$ cat config.mk
export PLATFORM = ihp-sg13g2
export DESIGN_NAME = alu_mc
export DESIGN_NICKNAME = d
export VERILOG_FILES = /design/src/rtl/alu_mc.sv
export SDC_FILE = /design/constraint.sdc
export NUM_CORES = 1
export LEC_CHECK = 0
export BUFFER_PORTS_ARGS = -buffer_cell sg13g2_buf_2
export CAP_MARGIN = 25
export CORE_MARGIN = 24
export CORE_UTILIZATION = 52
export CTS_CLUSTER_SIZE = 5
export DETAILED_ROUTE_END_ITERATION = 7
export GPL_TIMING_DRIVEN = 0
export PLACE_DENSITY_LB_ADDON = 0.3
export SYNTH_ARGS = -nofsm -noshare
export SYNTH_HDL_FRONTEND = slang
export SYNTH_SLANG_ARGS = --single-unit
$ cat constraint.sdc
create_clock -name clk -period 3.2 [get_ports clk]
set_input_delay 0.32 -clock clk [delete_from_list [all_inputs] [get_ports clk]]
set_output_delay 0.32 -clock clk [all_outputs]
set_load 0.01 [all_outputs]
$ cat src/rtl/alu_mc.sv
// rtl/alu_mc.sv - registered multi-cycle ALU; macro ALU_MUL_EN enables the iterative multiplier
module alu_mc #(
  parameter int word = 16
) (
  input  logic            clk,
  input  logic            rst,
  input  logic            start,
  input  logic [2:0]      alu_op,
  input  logic [word-1:0] A,
  input  logic [word-1:0] bus,
  output logic [word-1:0] G,
  output logic            done,
  output logic            busy,
  output logic            zf,
  output logic            nf,
  output logic            cf
);

  localparam int SW = $clog2(word);

  localparam logic [2:0] OP_NOP = 3'b000;
  localparam logic [2:0] OP_ADD = 3'b001;
  localparam logic [2:0] OP_SUB = 3'b010;
  localparam logic [2:0] OP_AND = 3'b011;
  localparam logic [2:0] OP_OR  = 3'b100;
  localparam logic [2:0] OP_XOR = 3'b101;
  localparam logic [2:0] OP_SHL = 3'b110;

  // single-cycle result and carry, ready to be captured on an accepted start
  logic [word-1:0] res_d;
  logic            cf_d;

  // registered outputs; they only change in a done cycle
  logic [word-1:0] g_q;
  logic            done_q;
  logic            zf_q;
  logic            nf_q;
  logic            cf_q;

  // decode the single-cycle operations; op 111 falls to the default (zero) here
  always_comb begin
    res_d = '0;
    cf_d  = 1'b0;
    case (alu_op)
      OP_NOP: res_d = '0;
      OP_ADD: {cf_d, res_d} = {1'b0, A} + {1'b0, bus};
      OP_SUB: begin
        res_d = A - bus;
        cf_d  = (A < bus);
      end
      OP_AND: res_d = A & bus;
      OP_OR:  res_d = A | bus;
      OP_XOR: res_d = A ^ bus;
      OP_SHL: res_d = A << bus[SW-1:0];
      default: begin
        res_d = '0;
        cf_d  = 1'b0;
      end
    endcase
  end

`ifdef ALU_MUL_EN
  localparam logic [2:0] OP_MUL = 3'b111;

  typedef enum logic [1:0] {IDLE, MUL, FIN} state_t;

  state_t          state_q;
  logic            busy_q;
  logic [SW-1:0]   cnt_q;
  logic [word-1:0] mcand_q;
  logic [word-1:0] mplier_q;
  logic [word-1:0] prod_q;

  // control FSM: single-cycle ops retire from IDLE, MUL runs shift-and-add for word cycles
  always_ff @(posedge clk or posedge rst) begin
    if (rst) begin
      state_q  <= IDLE;
      busy_q   <= 1'b0;
      cnt_q    <= '0;
      mcand_q  <= '0;
      mplier_q <= '0;
      prod_q   <= '0;
      g_q      <= '0;
      done_q   <= 1'b0;
      zf_q     <= 1'b1;
      nf_q     <= 1'b0;
      cf_q     <= 1'b0;
    end else begin
      done_q <= 1'b0;
      case (state_q)
        IDLE: begin
          if (start) begin
            if (alu_op == OP_MUL) begin
              mcand_q  <= A;
              mplier_q <= bus;
              prod_q   <= '0;
              cnt_q    <= '0;
              busy_q   <= 1'b1;
              state_q  <= MUL;
            end else begin
              g_q    <= res_d;
              zf_q   <= (res_d == '0);
              nf_q   <= res_d[word-1];
              cf_q   <= cf_d;
              done_q <= 1'b1;
            end
          end
        end
        MUL: begin
          // bits shifted out of the multiplicand only affect weights >= 2^word
          if (mplier_q[0]) begin
            prod_q <= prod_q + mcand_q;
          end
          mcand_q  <= mcand_q << 1;
          mplier_q <= mplier_q >> 1;
          cnt_q    <= cnt_q + SW'(1);
          if (cnt_q == SW'(word - 1)) begin
            state_q <= FIN;
          end
        end
        FIN: begin
          // a start seen here is dropped: busy is still high this cycle
          g_q     <= prod_q;
          zf_q    <= (prod_q == '0);
          nf_q    <= prod_q[word-1];
          cf_q    <= 1'b0;
          done_q  <= 1'b1;
          busy_q  <= 1'b0;
          state_q <= IDLE;
        end
        default: begin
          busy_q  <= 1'b0;
          state_q <= IDLE;
        end
      endcase
    end
  end

  assign busy = busy_q;
`else
  // without the multiplier every op, including 111, retires one cycle after start
  always_ff @(posedge clk or posedge rst) begin
    if (rst) begin
      g_q    <= '0;
      done_q <= 1'b0;
      zf_q   <= 1'b1;
      nf_q   <= 1'b0;
      cf_q   <= 1'b0;
    end else begin
      done_q <= start;
      if (start) begin
        g_q  <= res_d;
        zf_q <= (res_d == '0);
        nf_q <= res_d[word-1];
        cf_q <= cf_d;
      end
    end
  end

  assign busy = 1'b0;
`endif

  assign G    = g_q;
  assign done = done_q;
  assign zf   = zf_q;
  assign nf   = nf_q;
  assign cf   = cf_q;

endmodule

==> results of run 1 <==
worst max path at each step:
stage / cells after the start / start / to / slack (ns)
floorplan: 12 / A[4] / zf$_DFFE_PP1P_ / 1.25
CTS: 14 / A[0] / zf$_DFFE_PP1P_ / 0.72
detailed placement: 14 / A[0] / zf$_DFFE_PP1P_ / 0.53
global placement: 13 / A[2] / zf$_DFFE_PP1P_ / 0.72
global route: 14 / A[2] / zf$_DFFE_PP1P_ / 0.45
finish: 14 / A[0] / zf$_DFFE_PP1P_ / 0.68
logic make-up (layout without fill, tap and decap cells):
logic type / count (synthesis) / count (layout) / share of synthesized area (%)
mux: 37 / 37 / 9.73
simple gates: 284 / 284 / 34.1
flops: 19 / 19 / 12.7
other cells: 1 / 1 / 0.0993
xor+xnor: 23 / 23 / 4.57
buf+inv: 102 / 192 / 11.7
compound gates: 191 / 191 / 27.0
state kept, by name, summed over array words and instances (netlist names):
| register | count |
|---|---|
| G | 16 |
| cf | 1 |
| done | 1 |
| zf | 1 |
worst max-delay path: stages:
cell,delay [ns]
buf_2,0.06
buf_8,0.07
buf_1,0.18
nand3_1,0.19
a21oi_1,0.13
a21o_1,0.17
nand4_1,0.22
o21ai_1,0.31
o21ai_1,0.21
and4_1,0.15
nor4_1,0.18
o21ai_1,0.11
nor4_1,0.18
a22oi_1,0.08
stage by stage:
step           worst slack, ns  hold WS, ns
2_1_floorplan             1.25        0.294
3_3_place_gp             0.723        0.282
3_5_place_dp             0.531        0.285
4_1_cts                  0.718        0.218
5_1_grt                  0.447        0.208
6_report                 0.681        0.221
cells in the mapped netlist, types with 2 or more instances:
cell / instances / area share (%)
buf_1: 46 / 4.6
nor3_1: 27 / 3.4
inv_2: 3 / 0.30
buf_8: 6 / 1.9
nor2b_1: 20 / 2.5
a221oi_1: 30 / 6.0
and2_1: 17 / 2.1
nand3_1: 23 / 2.9
nor4_1: 10 / 1.5
a21oi_1: 60 / 7.4
xor2_1: 11 / 2.2
nand2b_1: 15 / 1.9
mux4_1: 2 / 1.0
a22oi_1: 18 / 2.7
nand4_1: 11 / 1.6
nand2_1: 64 / 6.4
inv_1: 29 / 2.2
dfrbpq_1: 19 / 13
and4_1: 3 / 0.60
buf_4: 7 / 1.4
nand3b_1: 6 / 1.0
nor3_2: 2 / 0.45
mux2_1: 35 / 8.7
o21ai_1: 70 / 8.7
a21o_1: 12 / 2.1
nor2_1: 60 / 6.0
buf_2: 10 / 1.2
or2_1: 16 / 2.0
and3_1: 5 / 0.87
xnor2_1: 12 / 2.4
layout by cell type, fill, tap and decap left out, drive strengths merged, types with 12 or more instances in the layout:
cell type,count
dfrbpq,19
inv,34
a221oi,30
buf,158
nor2,60
xnor2,12
o21ai,70
or2,16
nand2b,16
nor2b,21
mux2,35
nor3,29
a21oi,61
nand3,23
a22oi,18
nand2,64
and2,17
a21o,12
layout make-up:
type | instances | area share (%)
multi-input cells | 535 | 68.4
flip-flops and latches | 19 | 11.6
repair buffers | 84 | 8.31
plain buffers | 69 | 8.29
inverters | 33 | 2.36
clock buffers | 5 | 0.901
tie cells | 1 | 0.0901
clock inverters | 1 | 0.0676
routing by layer:
metal   routed length, um  vias up
Metal2               9310     2416
Metal3               9720      374
Metal5                131        -
Metal1                  -     2516
Metal4               2270       20
report_power, final:
| part | internal, W | total (W) | switching, W |
|---|---|---|---|
| sequential | 0.000355 | 0.000366 | 0.0000112 |
| clock | 0.0000583 | 0.000111 | 0.0000525 |
| combinational | 0.000180 | 0.000439 | 0.000258 |
| total | 0.000594 | 0.000916 | 0.000322 |
==> impl_metrics.toml, run 1 <==
[cts]
cts.path.max_buffers = 2
postCtsSetupBuffers = 0
clock_latency_ns = 0.18
cts_root_buffer = "buf_4"
clock_sinks = 19
cts.clk_slew.worst_paths_ns = 0.04
htreeDepth = 2
cts-resized-gates = 0
cts-buffers-inserted = 5
cts_hold_buf = 0
cts_tree = "done"

[setup_path]
worstReg2RegEnd = "G[15]$_DFFE_PP0P_"
cp.required_ns = 3.26
regToRegStartpoint = "G[15]$_DFFE_PP0P_"
cp.arrival_ns = 2.58
r2r_cells = 2
crit_type = "primary input to flip-flop"
critPathMaxFanout = 8
crit_path_end_kind = "flip-flop"
cp-start-kind = "primary input"
rrSetupSlack_ns = 2.75

[global_routing]
use_metal4_pct = 1.13
grt_usage_pct = 10.0
grt-ovfl-total = 0
use_metal3_pct = 15.9
antenna_found_initial = 0
grt_use_metal2_pct = 24.0
grt.busiest_layer = "Metal2"
grt_start_max_net_pins = 9
grt_pass1_wl_um = 33100
first_global_vias = 5015

[final_layout]
fin_cells = 747
final_area_um2 = 8060
multiInputGateArea_um2 = 5510
nets = 786
antennaDiodeCount = 0
area_growth_pct = 10.2
fill_cells = 828
drive_gt1_share_pct = 9.64
final_util_pct = 59.9
seqCellArea_um2 = 931

[synth]
yosys_warnings = 1
synthFlopType = "dfrbpq_1"
syn_nets = 695
netlist_area_um2 = 7310
ys_seq_area_share_pct = 12.7
yosysUniqueCellTypes = 38
ys_ff_latch = 19
postSynthCellCount = 657
syn_area_per_cell_um2 = 11.1

[timing]
drv_fanout = 0
period_share_pct = 78.7
period_needed_ns = 2.52
rsz0062_at_grt = "no"
relSlewSlack_pct = 83.3
hold_viol = 0
drv_slew = 0
setup_tns_ns = 0
fin_skew_ns = 0
tightest_slew_ns = 0.418
max_freq_mhz = 397
finalSetupViolCount = 0

[placement]
dp_hpwl_um = 18000
dp_cells = 741
place.gp.congestion = 0.587
dpl_cell_area_um2 = 7980
portBuffers = 33

[detailed_routing]
drt-initial-drc-count = 654
firstDrtPassIters = 5
vias = 5326
wl_per_cell_um = 28.7
route.detailed.drc = 0
vias_per_cell = 7.13
final_antenna_net_count = 0
drt_wl_total_um = 21400

[worst_hold_path]
hold_depth = 1
hold_class = "primary input to flip-flop"
worstHoldStart = "start"
whs_endpoint = "done$_DFF_PP0_"

[die]
taps = 0
io-pin-count = 59
die_x_um = 167
core_area_um2 = 13400
die_area_um2 = 27700
rows = 30
start_util_pct = 54.4
die_h_um = 167

[flow_run]
max_cap_viol_count = 0

[run_status]
outcome = "completed"

[pwr]
power_density_nw_per_um2 = 114
ir_worst_vdd_v = 0.00218
power_w = 0.000916
p_leak_nw = 362
No activity file was read; power rests on OpenSTA's default activity.
==> inputs of run 2 (changes only) <==
==> constraint.sdc (replaced) <==
create_clock -name clk -period 2.35 [get_ports clk]
set_input_delay 0.235 -clock clk [delete_from_list [all_inputs] [get_ports clk]]
set_output_delay 0.235 -clock clk [all_outputs]
set_load 0.01 [all_outputs]
==> run 2 against run 1 <==
Net effect:
- total power grew 39%
- wire length grew 1.3%
- critical path depth is the same
- first-iteration DRC count shrank 8.7%
- flip-flop and latch count is the same
- clock power grew 36%
- combinational power grew 42%
==> impl_metrics.toml, run 2 (synthesis results as in run 1) <==
[detailed_routing]
drt_wl_total_um = 21700
drt-metal2-wl_um = 9390
vias = 5454
route.detailed.drc = 0
metal4WireLength_um = 2400
wl_metal3_um = 9850
topRoutingLayerUsed = "Metal5"
wl_per_cell_um = 28.3
vias_per_cell = 7.11
drt-initial-drc-count = 597
firstDrtPassIters = 5
final_antenna_net_count = 0

[timing]
drv_fanout = 0
period_share_pct = 96.4
drv_slew = 0
whs_ns = 0.136
relSlewSlack_pct = 84.0
fin_skew_ns = 0
max_freq_mhz = 442
hold_viol = 0
tightest_slew_ns = 0.400
setup_tns_ns = 0
setup_ws_ns = 0.0858
period_needed_ns = 2.26
finalSetupViolCount = 0

[setup_path]
rrSetupSlack_ns = 1.89
cp.required_ns = 2.41
crit_type = "primary input to flip-flop"
r2r_cells = 2
worstReg2RegEnd = "G[15]$_DFFE_PP0P_"
regToRegStartpoint = "G[15]$_DFFE_PP0P_"
cp.arrival_ns = 2.32
crit_path_end_kind = "flip-flop"
critPathMaxFanout = 8
cp-start-kind = "primary input"

[die]
rows = 30
die_h_um = 167
io-pin-count = 59
die_area_um2 = 27700
core_area_um2 = 13400
start_util_pct = 54.4
die_x_um = 167
taps = 0

[cts]
htreeDepth = 2
cts_tree = "done"
cts.clk_slew.worst_paths_ns = 0.04
cts-buffers-inserted = 5
cts_root_buffer = "buf_4"
cts.path.max_buffers = 2
cts_hold_buf = 0
clock_sinks = 19
clock_latency_ns = 0.18

[placement]
portBuffers = 33
dp_hpwl_um = 18000
place_ws_ns = -0.234
place.gp.congestion = 0.587

[flow_run]
max_cap_viol_count = 0

[pwr]
ir_worst_vdd_v = 0.00310
power_density_nw_per_um2 = 154
p_leak_nw = 353

[worst_hold_path]
whs_endpoint = "done$_DFF_PP0_"
hold_class = "primary input to flip-flop"
hold_depth = 1
worstHoldStart = "start"

[global_routing]
grt_pass1_wl_um = 33200
grt_usage_pct = 10.0
antenna_found_initial = 0
first_global_vias = 5022
grt_start_max_net_pins = 9
grt-ovfl-total = 0

[final_layout]
final_common_cell = "buf_1"
fill_cells = 818
area_growth_pct = 12.9
largest_reg_flops = 16
final_cell_mix = "buf_1, o21ai_1, nand2_1, a21oi_1, nor2_1"
nets = 806
drive_gt1_share_pct = 11.2
antennaDiodeCount = 0

[run_status]
outcome = "completed"
-- run 2: what timing repair did --
item	CTS	global route
setup buffers	2	18
pin swaps	3	11
setup endpoints to repair	1	3
gates cloned	0	0
resized for setup	0	9
-- run 2: worst max-delay path by stage --
stage | slack, ns | end | start | cells past startpoint
finish | 0.09 | zf$_DFFE_PP1P_ | A[0] | 14
global route | -0.03 | zf$_DFFE_PP1P_ | A[0] | 14
CTS | 0.002 | zf$_DFFE_PP1P_ | A[2] | 13
detailed placement | -0.23 | zf$_DFFE_PP1P_ | A[0] | 14
global placement | -0.04 | zf$_DFFE_PP1P_ | A[2] | 13
floorplan | 0.49 | zf$_DFFE_PP1P_ | A[4] | 12
-- run 2: stage by stage --
stage | instances | util, % | instance area, um2 | power [W]
after global routing | 767 | 61.4 | 8260 | 0.00134
after global placement | 690 | 56.6 | 7610 | 0.00105
after floorplan | 657 | - | 7310 | 0.000900
after CTS | 749 | 60.1 | 8070 | 0.00124
final | 767 | 61.4 | 8260 | 0.00127
after detailed placement | 741 | 59.4 | 7980 | 0.00109
-- run 2: layout make-up --
type | count | area [um2] | area share (%)
Sequential cell | 19 | 931 | 11.3
Tie cell | 1 | 7.26 | 0.0879
Timing Repair Buffer | 104 | 838 | 10.2
Clock buffer | 5 | 72.6 | 0.879
Inverter | 33 | 191 | 2.31
Multi-Input combinational cell | 535 | 5540 | 67.1
Buffer | 69 | 668 | 8.09
Clock inverter | 1 | 5.44 | 0.0659
-- run 2: worst max-delay path, stage by stage --
cell and delay (ns):
buf_2 0.06, buf_8 0.07, buf_2 0.13, nand3_1 0.16
a221oi_1 0.24, o21ai_1 0.18, buf_1 0.12, xnor2_1 0.09
a221oi_1 0.32, nand4_1 0.15, nor3_1 0.16, nand4_1 0.18
nor4_2 0.14, a22oi_1 0.07
-- run 2: report_power, final --
part / switching (W) / total [W] / internal (W)
Combinational: 0.000361 / 0.000622 / 0.000261
Sequential: 0.0000155 / 0.000499 / 0.000483
Clock: 0.0000714 / 0.000151 / 0.0000794
Total: 0.000448 / 0.00127 / 0.000824
-- run 2: routing by layer --
metal,global-route usage (%),up-vias
Metal3,16.0,398
Metal2,24.1,2493
Metal5,0,-
Metal4,1.09,17
Metal1,-,2546
==> inputs of run 3 (changes only) <==
--- a/config.mk
+++ b/config.mk
@@ -13,6 +13,7 @@
 export DETAILED_ROUTE_END_ITERATION = 7
 export GPL_TIMING_DRIVEN = 0
 export PLACE_DENSITY_LB_ADDON = 0.3
+export RECOVER_POWER = 100
 export SYNTH_ARGS = -nofsm -noshare
 export SYNTH_HDL_FRONTEND = slang
 export SYNTH_SLANG_ARGS = --single-unit
==> run 3 against run 2 <==
Net effect:
- register-to-register slack about the same
- wire length barely moved
- highest routed layer unchanged
- flip-flop and latch count unchanged
- maximum frequency about the same
- largest power group unchanged
- cell count stayed put
- clock-buffer cell count stayed put
- utilization decreased by 0.30 points
==> impl_metrics.toml, run 3 (synthesis results as in run 1) <==
[run_status]
outcome = "completed"

[placement]
place_ws_ns = -0.234
place.gp.congestion = 0.587
portBuffers = 33
dp_hpwl_um = 18000
dp_cells = 741

[timing]
finalSetupViolCount = 0
fin_skew_ns = 0
setup_ws_ns = 0.0836
max_freq_mhz = 441
tightest_slew_ns = 0.377
drv_slew = 0
period_share_pct = 96.4
period_needed_ns = 2.27
relSlewSlack_pct = 84.9
hold_viol = 0
drv_fanout = 0

[pwr]
power_w = 0.00126
p_leak_nw = 351
power_density_nw_per_um2 = 154
ir_worst_vdd_v = 0.00253

[cts]
clock_sinks = 19
htreeDepth = 2
cts-buffers-inserted = 5
cts_root_buffer = "buf_4"
cts.clk_slew.worst_paths_ns = 0.04
cts_tree = "done"
cts.path.max_buffers = 2
clock_latency_ns = 0.18

[final_layout]
antennaDiodeCount = 0
fin_cells = 767
area_growth_pct = 12.4
nets = 806
largest_reg_flops = 16
final_common_cell = "buf_1"
drive_gt1_share_pct = 8.34
final_cell_mix = "buf_1, o21ai_1, nand2_1, a21oi_1, nor2_1"

[global_routing]
grt_pass1_wl_um = 33200
first_global_vias = 5022
antenna_found_initial = 0
grt_usage_pct = 10.0
grt-ovfl-total = 0
grt_start_max_net_pins = 9

[flow_run]
max_cap_viol_count = 0

[die]
die_area_um2 = 27700
rows = 30
die_x_um = 167
die_h_um = 167
core_area_um2 = 13400
start_util_pct = 54.4
io-pin-count = 59
taps = 0

[setup_path]
cp-start-kind = "primary input"
rrSetupSlack_ns = 1.89
cp.required_ns = 2.41
crit_type = "primary input to flip-flop"
crit_path_end_kind = "flip-flop"
cp.arrival_ns = 2.32
critPathMaxFanout = 8

[worst_hold_path]
hold_class = "primary input to flip-flop"

[detailed_routing]
drt_wl_total_um = 21700
firstDrtPassIters = 5
route.detailed.drc = 0
vias = 5428
drt-initial-drc-count = 691
vias_per_cell = 7.08
final_antenna_net_count = 0
wl_per_cell_um = 28.3
[run 3: cell types whose count changed in the layout (fill, tap and decap cells not counted)]
cell / before / now
buf_1: 107 / 129
buf_2: 52 / 30
[run 3: final cells by class]
| type | instances | area, um2 |
|---|---|---|
| plain buffers | 69 | 668 |
| clock buffers | 5 | 72.6 |
| tie cells | 1 | 7.26 |
| multi-input cells | 535 | 5540 |
| inverters | 33 | 191 |
| flip-flops and latches | 19 | 931 |
| repair buffers | 104 | 798 |
| clock inverters | 1 | 5.44 |
| fillers | 835 | 5230 |
[run 3: path summary, 6_finish.rpt]
check / depth (start not counted) / to / from
max: 14 / zf$_DFFE_PP1P_ / A[0]
min: 1 / done$_DFF_PP0_ / start
max reg2reg: 2 / G[15]$_DFFE_PP0P_ / G[15]$_DFFE_PP0P_
min reg2reg: 2 / G[8]$_DFFE_PP0P_ / G[8]$_DFFE_PP0P_
max in group asynchronous: 4 / G[0]$_DFFE_PP0P_ / rst
min in group asynchronous: 3 / done$_DFF_PP0_ / rst
[run 3: layer usage]
layer / vias to the layer above / routed length [um] / global-route usage [%] / part of all wire (%)
Metal4: 12 / 2350 / 1.09 / 11
Metal1: 2549 / - / - / -
Metal5: - / 74 / 0 / 0.34
Metal2: 2473 / 9430 / 24.1 / 43
Metal3: 394 / 9870 / 16.0 / 45
[run 3: repair_timing]
| item | CTS | global route |
|---|---|---|
| setup buffers | 2 | 18 |
| hold buffers | 0 | 0 |
| pin swaps | 3 | 11 |
| resized for setup | 0 | 9 |
| endpoints found under the setup margin | 1 | 3 |
[run 3: where the power goes]
part           switching, W  internal (W)
logic              0.000362      0.000252
registers         0.0000146      0.000483
clock network     0.0000713     0.0000794
[run 3: critical path: stages]
cell and delay, ns:
buf_2 0.06, buf_8 0.07, buf_2 0.13, nand3_1 0.16
a221oi_1 0.24, o21ai_1 0.18, buf_1 0.12, xnor2_1 0.09
a221oi_1 0.32, nand4_1 0.15, nor3_1 0.16, nand4_1 0.18
nor4_2 0.14, a22oi_1 0.07
[run 3: per-stage QoR]
stage	hold WS, ns	TNS, ns	utilization (%)	instance area [um2]
global route	0.123	-0.0300	61.1	8220
global placement	0.282	-0.0422	56.6	7610
finish	0.137	0	61.1	8220
floorplan	0.267	0	-	7310
detailed placement	0.285	-0.452	59.4	7980
CTS	0.133	0	60.1	8070
